`config.mk`:
```
export PLATFORM = asap7
export DESIGN_NAME = display_scan
export DESIGN_NICKNAME = d
export VERILOG_FILES = /design/src/rtl/display_pkg.sv /design/src/rtl/display_scan_seg7_decode.sv /design/src/rtl/display_scan.sv
export SDC_FILE = /design/constraint.sdc
export NUM_CORES = 1
export LEC_CHECK = 0
export ABC_CLOCK_PERIOD_IN_PS = 1140
export BUFFER_PORTS_ARGS = -buffer_cell BUFx3_ASAP7_75t_R
export CORE_MARGIN = 0.75
export CORE_UTILIZATION = 38
export CORNER = WC
export CTS_BUF_LIST = BUFx4_ASAP7_75t_R BUFx8_ASAP7_75t_R
export CTS_CLUSTER_SIZE = 25
export DETAILED_ROUTE_END_ITERATION = 8
export GPL_ROUTABILITY_DRIVEN = 0
export HOLD_SLACK_MARGIN = 12.0
export SLEW_MARGIN = 10
export SYNTH_ARGS = -nofsm -noshare
export SYNTH_HDL_FRONTEND = slang
export SYNTH_SLANG_ARGS = --single-unit
export TNS_END_PERCENT = 50
```
`constraint.sdc`:
```
# times in ps, capacitances in fF
create_clock -name clk -period 1140 [get_ports clk]
set_clock_uncertainty 10 [all_clocks]
set_input_delay 228 -clock clk [delete_from_list [all_inputs] [get_ports clk]]
set_output_delay 228 -clock clk [all_outputs]
set_load 2 [all_outputs]
```
`src/rtl/display_pkg.sv`:
```
`default_nettype none
// ============================================================================
//  Module      : display_pkg
//  Description : Shared constants and types for the 4-digit 7-segment scanner.
//                Segment patterns are active low, bit order {g,f,e,d,c,b,a}.
//                Anode vectors are active low, bit i drives digit i.
//  Revision    : 1.0  initial release
// ============================================================================
package display_pkg;

    // Segment patterns (active low)
    localparam logic [6:0] SEG_BLANK = 7'h7F;
    localparam logic [6:0] SEG_DASH  = 7'h3F;
    localparam logic [6:0] SEG_0     = 7'h40;
    localparam logic [6:0] SEG_1     = 7'h79;
    localparam logic [6:0] SEG_2     = 7'h24;
    localparam logic [6:0] SEG_3     = 7'h30;
    localparam logic [6:0] SEG_4     = 7'h19;
    localparam logic [6:0] SEG_5     = 7'h12;
    localparam logic [6:0] SEG_6     = 7'h02;
    localparam logic [6:0] SEG_7     = 7'h78;
    localparam logic [6:0] SEG_8     = 7'h00;
    localparam logic [6:0] SEG_9     = 7'h10;

    // All anodes off (active low)
    localparam logic [3:0] AN_OFF    = 4'b1111;

    // Digit index as presented to bin2BCD on sel
    typedef enum logic [1:0] {
        UNITS     = 2'd0,
        TENS      = 2'd1,
        HUNDREDS  = 2'd2,
        THOUSANDS = 2'd3
    } digit_idx_e;

endpackage : display_pkg
`default_nettype wire

```
`src/rtl/display_scan_seg7_decode.sv`:
```
`default_nettype none
// ============================================================================
//  Module      : seg7_decode
//  Description : Combinational BCD to 7-segment decoder, active-low outputs.
//                Values 10..15 show a dash (only segment g lit).
//  Ports       : bcd [3:0] in  - digit value
//                seg [6:0] out - {g,f,e,d,c,b,a}, active low
//  Revision    : 1.0  initial release
// ============================================================================
module seg7_decode
    import display_pkg::*;
(
    input  logic [3:0] bcd,
    output logic [6:0] seg
);

    always_comb begin
        seg = SEG_DASH;
        case (bcd)
            4'd0:    seg = SEG_0;
            4'd1:    seg = SEG_1;
            4'd2:    seg = SEG_2;
            4'd3:    seg = SEG_3;
            4'd4:    seg = SEG_4;
            4'd5:    seg = SEG_5;
            4'd6:    seg = SEG_6;
            4'd7:    seg = SEG_7;
            4'd8:    seg = SEG_8;
            4'd9:    seg = SEG_9;
            default: seg = SEG_DASH;
        endcase
    end

endmodule : seg7_decode
`default_nettype wire

```
`src/rtl/display_scan.sv`:
```
`default_nettype none
// ============================================================================
//  Module      : display_scan
//  Description : Time-multiplexed 4-digit 7-segment driver placed downstream
//                of bin2BCD. Presents the digit index on sel, decodes the
//                returned bcd digit and registers one-hot anode + segments.
//                Includes a refresh prescaler, optional leading-zero blanking
//                and an enable that freezes the scan and darkens the display.
//  Ports       : clk          in  - system clock, rising edge
//                rst_n        in  - asynchronous active-low reset
//                en           in  - 1 = scan/display, 0 = freeze + dark
//                blank_lz     in  - 1 = suppress leading zeros on digits 3..1
//                bcd  [3:0]   in  - digit from bin2BCD for current sel
//                sel  [1:0]   out - digit index (0 units .. 3 thousands)
//                an   [3:0]   out - anodes, active low
//                seg  [6:0]   out - segments {g..a}, active low
//  Revision    : 1.0  initial release
// ============================================================================
module display_scan
    import display_pkg::*;
#(
    parameter int COUNT_MAX = 50000
) (
    input  logic       clk,
    input  logic       rst_n,
    input  logic       en,
    input  logic       blank_lz,
    input  logic [3:0] bcd,
    output logic [1:0] sel,
    output logic [3:0] an,
    output logic [6:0] seg
);

    localparam int              CNT_W    = (COUNT_MAX > 1) ? $clog2(COUNT_MAX) : 1;
    localparam logic [CNT_W-1:0] CNT_LAST = CNT_W'(COUNT_MAX - 1);

    logic [CNT_W-1:0] cnt_q,  cnt_d;
    digit_idx_e       idx_q,  idx_d;
    logic             seen_q, seen_d;
    logic [3:0]       an_q,   an_d;
    logic [6:0]       seg_q,  seg_d;

    logic             tick;
    logic             blank;
    logic [6:0]       dec_seg;

    seg7_decode u_seg7_decode (
        .bcd (bcd),
        .seg (dec_seg)
    );

    always_comb begin
        cnt_d  = cnt_q;
        idx_d  = idx_q;
        seen_d = seen_q;
        an_d   = AN_OFF;
        seg_d  = SEG_BLANK;

        tick = en && (cnt_q == CNT_LAST);

        if (en) begin
            cnt_d = tick ? '0 : cnt_q + CNT_W'(1);
        end

        // Descending scan; the 2-bit index wraps 0 -> 3 naturally.
        if (tick) begin
            idx_d  = digit_idx_e'(idx_q - 2'd1);
            // Units is the last digit of a frame, so leaving it restarts the
            // leading-zero search for the next frame.
            seen_d = (idx_q == UNITS) ? 1'b0 : (seen_q | (bcd != 4'd0));
        end

        // seen only covers digits above the one currently on sel, which is
        // exactly what decides whether this zero is a leading zero.
        blank = blank_lz && (bcd == 4'd0) && !seen_q && (idx_q != UNITS);

        // Anode and segments come from the same idx/bcd and register on the
        // same edge, so a lit digit never shows a neighbour's pattern.
        an_d  = en ? ~(4'b0001 << idx_q) : AN_OFF;
        seg_d = (!en || blank) ? SEG_BLANK : dec_seg;
    end

    always_ff @(posedge clk or negedge rst_n) begin
        if (!rst_n) begin
            cnt_q  <= '0;
            idx_q  <= THOUSANDS;
            seen_q <= 1'b0;
            an_q   <= AN_OFF;
            seg_q  <= SEG_BLANK;
        end else begin
            cnt_q  <= cnt_d;
            idx_q  <= idx_d;
            seen_q <= seen_d;
            an_q   <= an_d;
            seg_q  <= seg_d;
        end
    end

    assign sel = idx_q;
    assign an  = an_q;
    assign seg = seg_q;

endmodule : display_scan
`default_nettype wire

```
==> run_results.csv, run 1 <==
group,metric,value,unit
clocking,clk_latency,77,ps
sta,setup_slack,622,ps
worst_setup_path,reg2reg_depth,4,
worst_setup_path,crit_path_max_fanout,7,
layout,drive_gt1_share,28.8,%
floorplanning,rows,28,
worst_setup_path,reg2reg_slack,664,ps
pwr,p_per_area,2560,mW/mm^2
sta,hold_violations,0,
clocking,htree_levels,2,
route,vias_per_cell,5.50,
synth,ys_seq_elements,30,
worst_setup_path,arrival,280,ps
route,routed_wl,361,um
clocking,clock_path_buffers,2,
worst_setup_path,timing.rr.start,"cnt_q[0]",
worst_hold_path,min_to,"cnt_q[15]",
floorplanning,floorplan.io_pins,21,
clocking,cts_tree,"built",
clocking,cts_hold_buf,0,
placed_design,post-dp-hpwl,261,um
clocking,cts_resized,0,
layout,syn_to_final_growth,22.0,%
synth,synth_area,22.9,sq um
sta,setup_tns,0,ps
worst_setup_path,reg2reg_to,"cnt_q[13]",
route,drt-m2-wl,150,um
route,ant_nets,0,
route,dr_wl_m3,174,um
worst_setup_path,critPathCaptureType,"output port",
sta,tightest_slew,157,ps
clocking,clock-sinks,30,
clocking,postCtsSetupBuffers,0,
synth,synth_seq_area_share,49.6,%
floorplanning,die_w,9.27,um
sta,max-slew-margin-rel,50.8,%
sta,period_needed,518,ps
placed_design,numPortBuffers,20,
worst_hold_path,holdPathStages,3,
layout,fin_util,48.0,%
layout,diodes,0,
route,vias,1451,
sta,finalSetupViolations,0,
synth,syn_area_per_cell,0.148,sq um
worst_hold_path,hold_path_class,"flop to flop",
clocking,cts_buffers,5,
grt,grt_pass1_wl,613,um
sta,max_freq,1930,MHz
grt,gr-total-overflow,0,
worst_hold_path,min_from,"cnt_q[15]",
clocking,clk_pin_slew,31,ps
pwr,power.leakage,0.239,uW
status,status,"complete, no violations",
clocking,root_buffer,"BUFx4",
placed_design,place_ws,559,ps
sta,drv_slew,0,
pwr,irDropWorstVdd,0.000553,V
floorplanning,die_y,9.27,um
grt,grt_usage,5.60,%
worst_setup_path,worstPathRequired,902,ps
job,drv_cap,0,
sta,fin_crit_sh,45.5,%
floorplanning,core,58.4,sq um
route,drt-initial-drc-count,13,
worst_setup_path,cp-start-kind,"flop",
placed_design,place_area,27.3,sq um
floorplanning,dieArea,86.0,sq um
route,drtPass1Iterations,2,
layout,stdcell_area,28.0,sq um
route,drc,0,
layout,nets,215,
synth,synth_cells,155,
floorplanning,initial_core_util,39.3,%
grt,grt_pass1_vias,1332,
synth,yosysWarnings,1,
worst_setup_path,crit_type,"flop to output port",
sta,rsz0062_at_grt,"no",
route,wl_per_cell,1.37,um
synth,synth_cell_types,25,
grt,grt_max_degree,31,
route,wl_m4,26,um
[cell usage in the layout, fill, tap and decap left out, drive strengths merged, types with 2 or more instances in the layout]
cell type  synthesis  final
AND3               5      5
OR5                4      4
OAI21              3      3
OA21               4      4
OR2                7      7
TIEHI              1     30
AOI21              3      3
OR4                8      8
DFFASRHQN         30     30
NOR2               9      9
XOR2               5      5
AND5               3      3
AND4               2      2
AO21               6      6
NAND2              3      3
XNOR2             11     11
BUF                5     26
OR3               13     13
INV               29     32
[where the power goes]
part	leakage [uW]	switching, uW	internal, uW
Clock	0.0107	8.76	6.83
Combinational	0.149	9.14	11.3
Sequential	0.0796	6.16	29.1
[kinds of logic after synthesis]
group	Yosys count	share of synthesized area, %
other	1	0.191
XOR/XNOR	16	11.2
AO/OA/AOI/OAI	17	8.07
flip-flops	30	49.6
buffers and inverters	34	7.18
AND/OR/NAND/NOR	56	23.3
adder cells (fa/ha/maj)	1	0.572
[worst max-delay path by stage]
| stage | to | cells past startpoint | slack, ps | from |
|---|---|---|---|---|
| after global placement | sel[0] | 6 | 564 | en |
| after CTS | sel[0] | 2 | 618 | sel[0] |
| after floorplan | cnt_q[11] | 5 | 642 | en |
| final | sel[0] | 2 | 622 | sel[0] |
| after detailed placement | sel[0] | 6 | 559 | en |
| after global routing | sel[0] | 2 | 607 | sel[0] |
[state kept, by name (all words and copies together) (netlist names)]
name    count
an          4
seg         7
seen_q      1
cnt_q      16
sel         2
[synth_stat cells]
cell type | count | area [sq um]
OA21x2 | 4 | 0.408
AND3x1 | 5 | 0.437
OR4x1 | 8 | 0.816
AND4x1 | 2 | 0.204
INVx1 | 29 | 1.27
OAI21x1 | 3 | 0.350
BUFx3 | 1 | 0.0875
OR2x2 | 7 | 0.612
OA31x2 | 1 | 0.219
AND2x2 | 1 | 0.0875
OR3x1 | 12 | 1.05
OR3x2 | 1 | 0.102
NOR2x1 | 9 | 0.787
BUFx2 | 4 | 0.292
XNOR2x2 | 11 | 1.76
OR5x1 | 4 | 0.467
NOR3x1 | 1 | 0.160
AND5x1 | 3 | 0.350
AOI21x1 | 3 | 0.350
TIEHIx1 | 1 | 0.0437
XOR2x2 | 5 | 0.802
MAJx2 | 1 | 0.131
DFFASRHQNx1 | 30 | 11.4
NAND2x1 | 3 | 0.262
AO21x1 | 6 | 0.525
[per-stage QoR]
step | hold WS (ps) | total power [uW] | instances
after CTS | 99.8 | 71.9 | 264
after detailed placement | 100 | 56.4 | 256
after floorplan | 93.3 | 52.2 | 184
final | 100 | 71.5 | 264
after global routing | 102 | 74.4 | 264
after global placement | 100 | 56.3 | 256
[layer usage]
metal	track usage, %	up-vias	share of wire [%]
M4	2.69	15	7.2
M2	12.5	804	42
M7	0	-	0
M6	0	0	0
M1	-	582	-
M5	2.08	0	2.8
M3	10.3	50	48
[final cells by class]
| cell class | count | area, sq um |
|---|---|---|
| repair buffers | 21 | 1.82 |
| tie cells | 30 | 1.31 |
| inverters | 29 | 1.27 |
| multi-input cells | 90 | 9.89 |
| well taps | 56 | 1.63 |
| clock buffers | 5 | 0.510 |
| clock inverters | 3 | 0.190 |
| fillers | 316 | 30.4 |
| flip-flops and latches | 30 | 11.4 |
[worst max-delay path, stage by stage (launching register included)]
cell and delay, ps:
DFFASRHQNx1 132, INVx1 35, BUFx3 36
Note: power is estimated with default switching activity, not from simulation.
==> inputs of run 2 (changes only) <==
--- a/config.mk
+++ b/config.mk
@@ -5,7 +5,7 @@
 export SDC_FILE = /design/constraint.sdc
 export NUM_CORES = 1
 export LEC_CHECK = 0
-export ABC_CLOCK_PERIOD_IN_PS = 1140
+export ABC_CLOCK_PERIOD_IN_PS = 530
 export BUFFER_PORTS_ARGS = -buffer_cell BUFx3_ASAP7_75t_R
 export CORE_MARGIN = 0.75
 export CORE_UTILIZATION = 38
==> constraint.sdc (replaced) <==
# times in ps, capacitances in fF
create_clock -name clk -period 530 [get_ports clk]
set_clock_uncertainty 10 [all_clocks]
set_input_delay 106 -clock clk [delete_from_list [all_inputs] [get_ports clk]]
set_output_delay 106 -clock clk [all_outputs]
set_load 2 [all_outputs]
==> run_results.csv, run 2 (same netlist as run 1, synthesis figures left out) <==
group,metric,value,unit
floorplanning,die_w,9.27,um
sta,max_freq,2110,MHz
grt,grt_most_used_layer,"M2",
layout,top_register,"cnt_q",
route,vias,1445,
pwr,irDropWorstVdd,0.00120,V
layout,largest_register_ffs,16,
worst_setup_path,cp_slowest_cell,"OR5x1",
worst_setup_path,crit_path_max_fanout,8,
sta,drv_slew,0,
route,drc,0,
grt,use_m3,10.7,%
layout,fin_cells,265,
placed_design,numPortBuffers,20,
worst_setup_path,reg2reg_to,"cnt_q[12]",
worst_setup_path,timing.rr.start,"cnt_q[0]",
floorplanning,floorplan.io_pins,21,
layout,seq_area,11.4,sq um
grt,grt_max_degree,31,
worst_setup_path,cp_num_buf_inv,0,
layout,mostFrequentLayoutCells,"DFFASRHQNx1 (30), TIEHIx1 (30), INVx1 (29), BUFx3 (20), OR3x1 (12)",
worst_setup_path,slowest_delay,117,ps
sta,max-slew-margin-rel,50.0,%
grt,use_m2,12.0,%
floorplanning,initial_core_util,39.3,%
sta,setup_tns,0,ps
layout,nets,216,
worst_setup_path,arrival,512,ps
status,status,"complete, no violations",
sta,hold_violations,0,
clocking,root_buffer,"BUFx4",
clocking,postCtsSetupBuffers,0,
placed_design,dp.cells,257,
sta,period_needed,473,ps
job,drv_cap,0,
clocking,clock-sinks,30,
floorplanning,core,58.4,sq um
placed_design,post-dp-hpwl,262,um
route,routed_wl,354,um
floorplanning,die_y,9.27,um
worst_hold_path,hold_path_class,"primary input to asynchronous set/reset pin",
grt,grt_usage,5.52,%
floorplanning,rows,28,
worst_setup_path,crit_chain,"OR3x2 > OR5x1 > OR4x1 > XOR2x2",
layout,drive_gt1_share,29.2,%
clocking,cts_tree,"built",
pwr,power.leakage,0.240,uW
floorplanning,dieArea,86.0,sq um
clocking,cts_resized,0,
route,drt-initial-drc-count,13,
worst_setup_path,critPathTopFamily,"simple AND/OR/NAND/NOR gates",
worst_setup_path,reg2reg_depth,4,
grt,gr-total-overflow,0,
sta,finalSetupViolations,0,
worst_setup_path,worstPathRequired,569,ps
sta,rsz0062_at_grt,"no",
clocking,clock_path_buffers,2,
grt,grt_pass1_wl,611,um
route,ant_nets,0,
worst_setup_path,crit_type,"flop to flop",
pwr,p_per_area,5450,mW/mm^2
clocking,cts_hold_buf,0,
sta,tightest_slew,160,ps
layout,multi_input_area,9.89,sq um
sta,fin_crit_sh,89.3,%
clocking,clk_latency,78,ps
layout,syn_to_final_growth,22.3,%
route,drtPass1Iterations,2,
layout,fin_util,48.1,%
worst_setup_path,critPathCaptureType,"flop",
layout,diodes,0,
layout,n_fill_cell,315,
route,wl_per_cell,1.34,um
worst_setup_path,cp-start-kind,"flop",
route,vias_per_cell,5.45,
clocking,clk_pin_slew,31,ps
grt,grtUsagem4,2.46,%
clocking,cts_buffers,5,
clocking,htree_levels,2,
worst_setup_path,reg2reg_slack,57,ps
grt,grt_pass1_vias,1351,
[run 2: changes by cell type in the layout (fill, tap and decap cells not counted)]
cell   before  now
BUFx2       1    2
[run 2: worst register-to-register path, stage by stage (launching register included)]
cell and delay, ps:
DFFASRHQNx1 115, OR3x2 79, OR5x1 118, OR4x1 72
XOR2x2 52
[run 2: layout make-up]
type / count / area share [%]
clock inverter: 3 / 0.675
tie: 30 / 4.68
multi-input combinational: 90 / 35.2
timing repair buffer: 22 / 6.75
sequential: 30 / 40.5
inverter: 29 / 4.52
clock buffer: 5 / 1.82
tap: 56 / 5.82
[run 2: worst max path at each step]
stage	from	slack [ps]	to	cells after the start
2_1_floorplan	cnt_q[0]	80	cnt_q[12]	5
3_3_place_gp	cnt_q[0]	64	cnt_q[13]	4
3_5_place_dp	cnt_q[0]	61	cnt_q[13]	4
4_1_cts	cnt_q[0]	57	cnt_q[13]	4
5_1_grt	cnt_q[0]	50	cnt_q[13]	4
6_report	cnt_q[0]	57	cnt_q[12]	4
[run 2: metrics by stage]
step	cell area (sq um)	hold WS, ps	power, uW	setup WS [ps]
after floorplan	24.2	53.2	112	80.0
after global placement	27.4	99.2	120	64.3
after detailed placement	27.4	97.9	121	60.5
after CTS	28.1	36.1	154	57.2
after global routing	28.1	33.9	159	50.4
final	28.1	34.3	153	56.9
[run 2: where the power goes]
| part | total, uW | internal [uW] | switching [uW] |
|---|---|---|---|
| combinational | 44.0 | 24.3 | 19.5 |
| sequential | 75.5 | 62.6 | 12.8 |
| clock | 33.3 | 14.7 | 18.6 |
[run 2: layer usage]
| metal | part of all wire (%) | wire [um] | vias to the layer above |
|---|---|---|---|
| M4 | 6.8 | 24 | 12 |
| M1 | - | - | 584 |
| M5 | 2.5 | 9 | 0 |
| M2 | 40 | 143 | 793 |
| M7 | 0 | 0 | - |
| M6 | 0 | 0 | 0 |
| M3 | 50 | 176 | 56 |
==> inputs of run 3 (changes only) <==
--- a/config.mk
+++ b/config.mk
@@ -15,6 +15,7 @@
 export DETAILED_ROUTE_END_ITERATION = 8
 export GPL_ROUTABILITY_DRIVEN = 0
 export HOLD_SLACK_MARGIN = 12.0
+export PLACE_DENSITY = 0.55
 export SLEW_MARGIN = 10
 export SYNTH_ARGS = -nofsm -noshare
 export SYNTH_HDL_FRONTEND = slang
==> run_results.csv, run 3 (same netlist as run 1, synthesis figures left out) <==
group,metric,value,unit
layout,diodes,0,
sta,hold_violations,0,
pwr,power.leakage,0.243,uW
sta,max_freq,2100,MHz
layout,fin_util,48.3,%
floorplanning,core,58.4,sq um
grt,grt_pass1_vias,1478,
clocking,cts_tree,"built",
floorplanning,floorplan.io_pins,21,
grt,grt_most_used_layer,"M2",
clocking,clk_latency,78,ps
grt,grt_max_degree,31,
clocking,clock_path_buffers,2,
route,drtPass1Iterations,2,
sta,setup_tns,0,ps
sta,fin_crit_sh,89.8,%
sta,period_needed,476,ps
status,status,"complete, no violations",
grt,use_m2,12.2,%
sta,drv_slew,0,
worst_setup_path,arrival,515,ps
clocking,clk_pin_slew,31,ps
layout,stdcell_area,28.2,sq um
route,vias,1504,
worst_setup_path,critPathCaptureType,"flop",
floorplanning,die_y,9.27,um
pwr,irDropWorstVdd,0.00119,V
clocking,cts_buffers,5,
worst_hold_path,hold_path_class,"primary input to asynchronous set/reset pin",
placed_design,numPortBuffers,20,
floorplanning,die_w,9.27,um
layout,nets,216,
worst_setup_path,crit_path_max_fanout,8,
grt,gr-total-overflow,0,
worst_setup_path,reg2reg_to,"cnt_q[12]",
route,wl_per_cell,1.41,um
grt,grtUsagem4,2.32,%
clocking,htree_levels,2,
layout,largest_register_ffs,16,
floorplanning,initial_core_util,39.3,%
route,ant_nets,0,
placed_design,post-dp-hpwl,280,um
layout,mostFrequentLayoutCells,"DFFASRHQNx1 (30), TIEHIx1 (30), INVx1 (29), BUFx3 (20), OR3x1 (12)",
sta,holdWs,36.8,ps
floorplanning,dieArea,86.0,sq um
worst_setup_path,timing.rr.start,"cnt_q[0]",
grt,grt_usage,5.88,%
layout,fin_cells,265,
route,drt-initial-drc-count,41,
floorplanning,rows,28,
clocking,clock-sinks,30,
clocking,root_buffer,"BUFx4",
route,vias_per_cell,5.68,
clocking,cts_resized,0,
placed_design,dp.cells,257,
worst_setup_path,cp-start-kind,"flop",
layout,drive_gt1_share,29.2,%
sta,max-slew-margin-rel,50.2,%
sta,finalSetupViolations,0,
grt,grt_pass1_wl,649,um
worst_setup_path,reg2reg_depth,4,
worst_setup_path,worstPathRequired,570,ps
route,drc,0,
sta,rsz0062_at_grt,"no",
job,drv_cap,0,
clocking,postCtsSetupBuffers,0,
layout,top_register,"cnt_q",
clocking,cts_hold_buf,0,
sta,tightest_slew,159,ps
route,routed_wl,374,um
grt,use_m3,11.9,%
pwr,p_per_area,5610,mW/mm^2
layout,syn_to_final_growth,22.9,%
worst_setup_path,crit_type,"flop to flop",
worst_setup_path,reg2reg_slack,54,ps
placed_design,place_area,27.4,sq um
[run 3: cell count changes in the layout (fill, tap and decap cells not counted), sizes merged]
cell / previous run / this run
BUF: 27 / 28
INV: 32 / 31
[run 3: worst max path at each step]
| stage | from | to | cells past startpoint |
|---|---|---|---|
| after floorplan | cnt_q[0] | cnt_q[12] | 5 |
| after detailed placement | cnt_q[0] | cnt_q[12] | 4 |
| final | cnt_q[0] | cnt_q[12] | 4 |
| after CTS | cnt_q[0] | cnt_q[12] | 4 |
| after global placement | cnt_q[0] | cnt_q[13] | 4 |
| after global routing | cnt_q[0] | cnt_q[12] | 4 |
[run 3: layer usage]
layer | part of all wire [%] | wire, um
M2 | 40 | 149
M3 | 49 | 184
M4 | 7.5 | 28
M5 | 3.2 | 12
M6 | 0 | 0
M7 | 0 | 0
[run 3: power by group]
part           internal [uW]  leakage, uW  switching, uW  total, uW
clock network           19.4       0.0137           18.6       37.9
registers               62.6       0.0796           13.1       75.8
logic                   24.3        0.150           19.9       44.3
[run 3: worst max-delay path, stage by stage, from the launching register on]
cell	delay, ps
DFFASRHQNx1	117
OR3x2	79
OR5x1	116
OR4x1	72
XOR2x2	52
[run 3: area by class of cell]
type / count / area [sq um]
Sequential cell: 30 / 11.4
Inverter: 29 / 1.27
Clock buffer: 6 / 0.685
Tie cell: 30 / 1.31
Fill cell: 309 / 30.2
Tap cell: 56 / 1.63
Multi-Input combinational cell: 90 / 9.89
Clock inverter: 2 / 0.146
Timing Repair Buffer: 22 / 1.90
[run 3: stage by stage]
stage          worst slack, ps  total power, uW
2_1_floorplan             80.0              112
3_3_place_gp              66.6              120
3_5_place_dp              59.6              121
4_1_cts                   54.9              159
5_1_grt                   46.8              165
6_report                  54.1              158
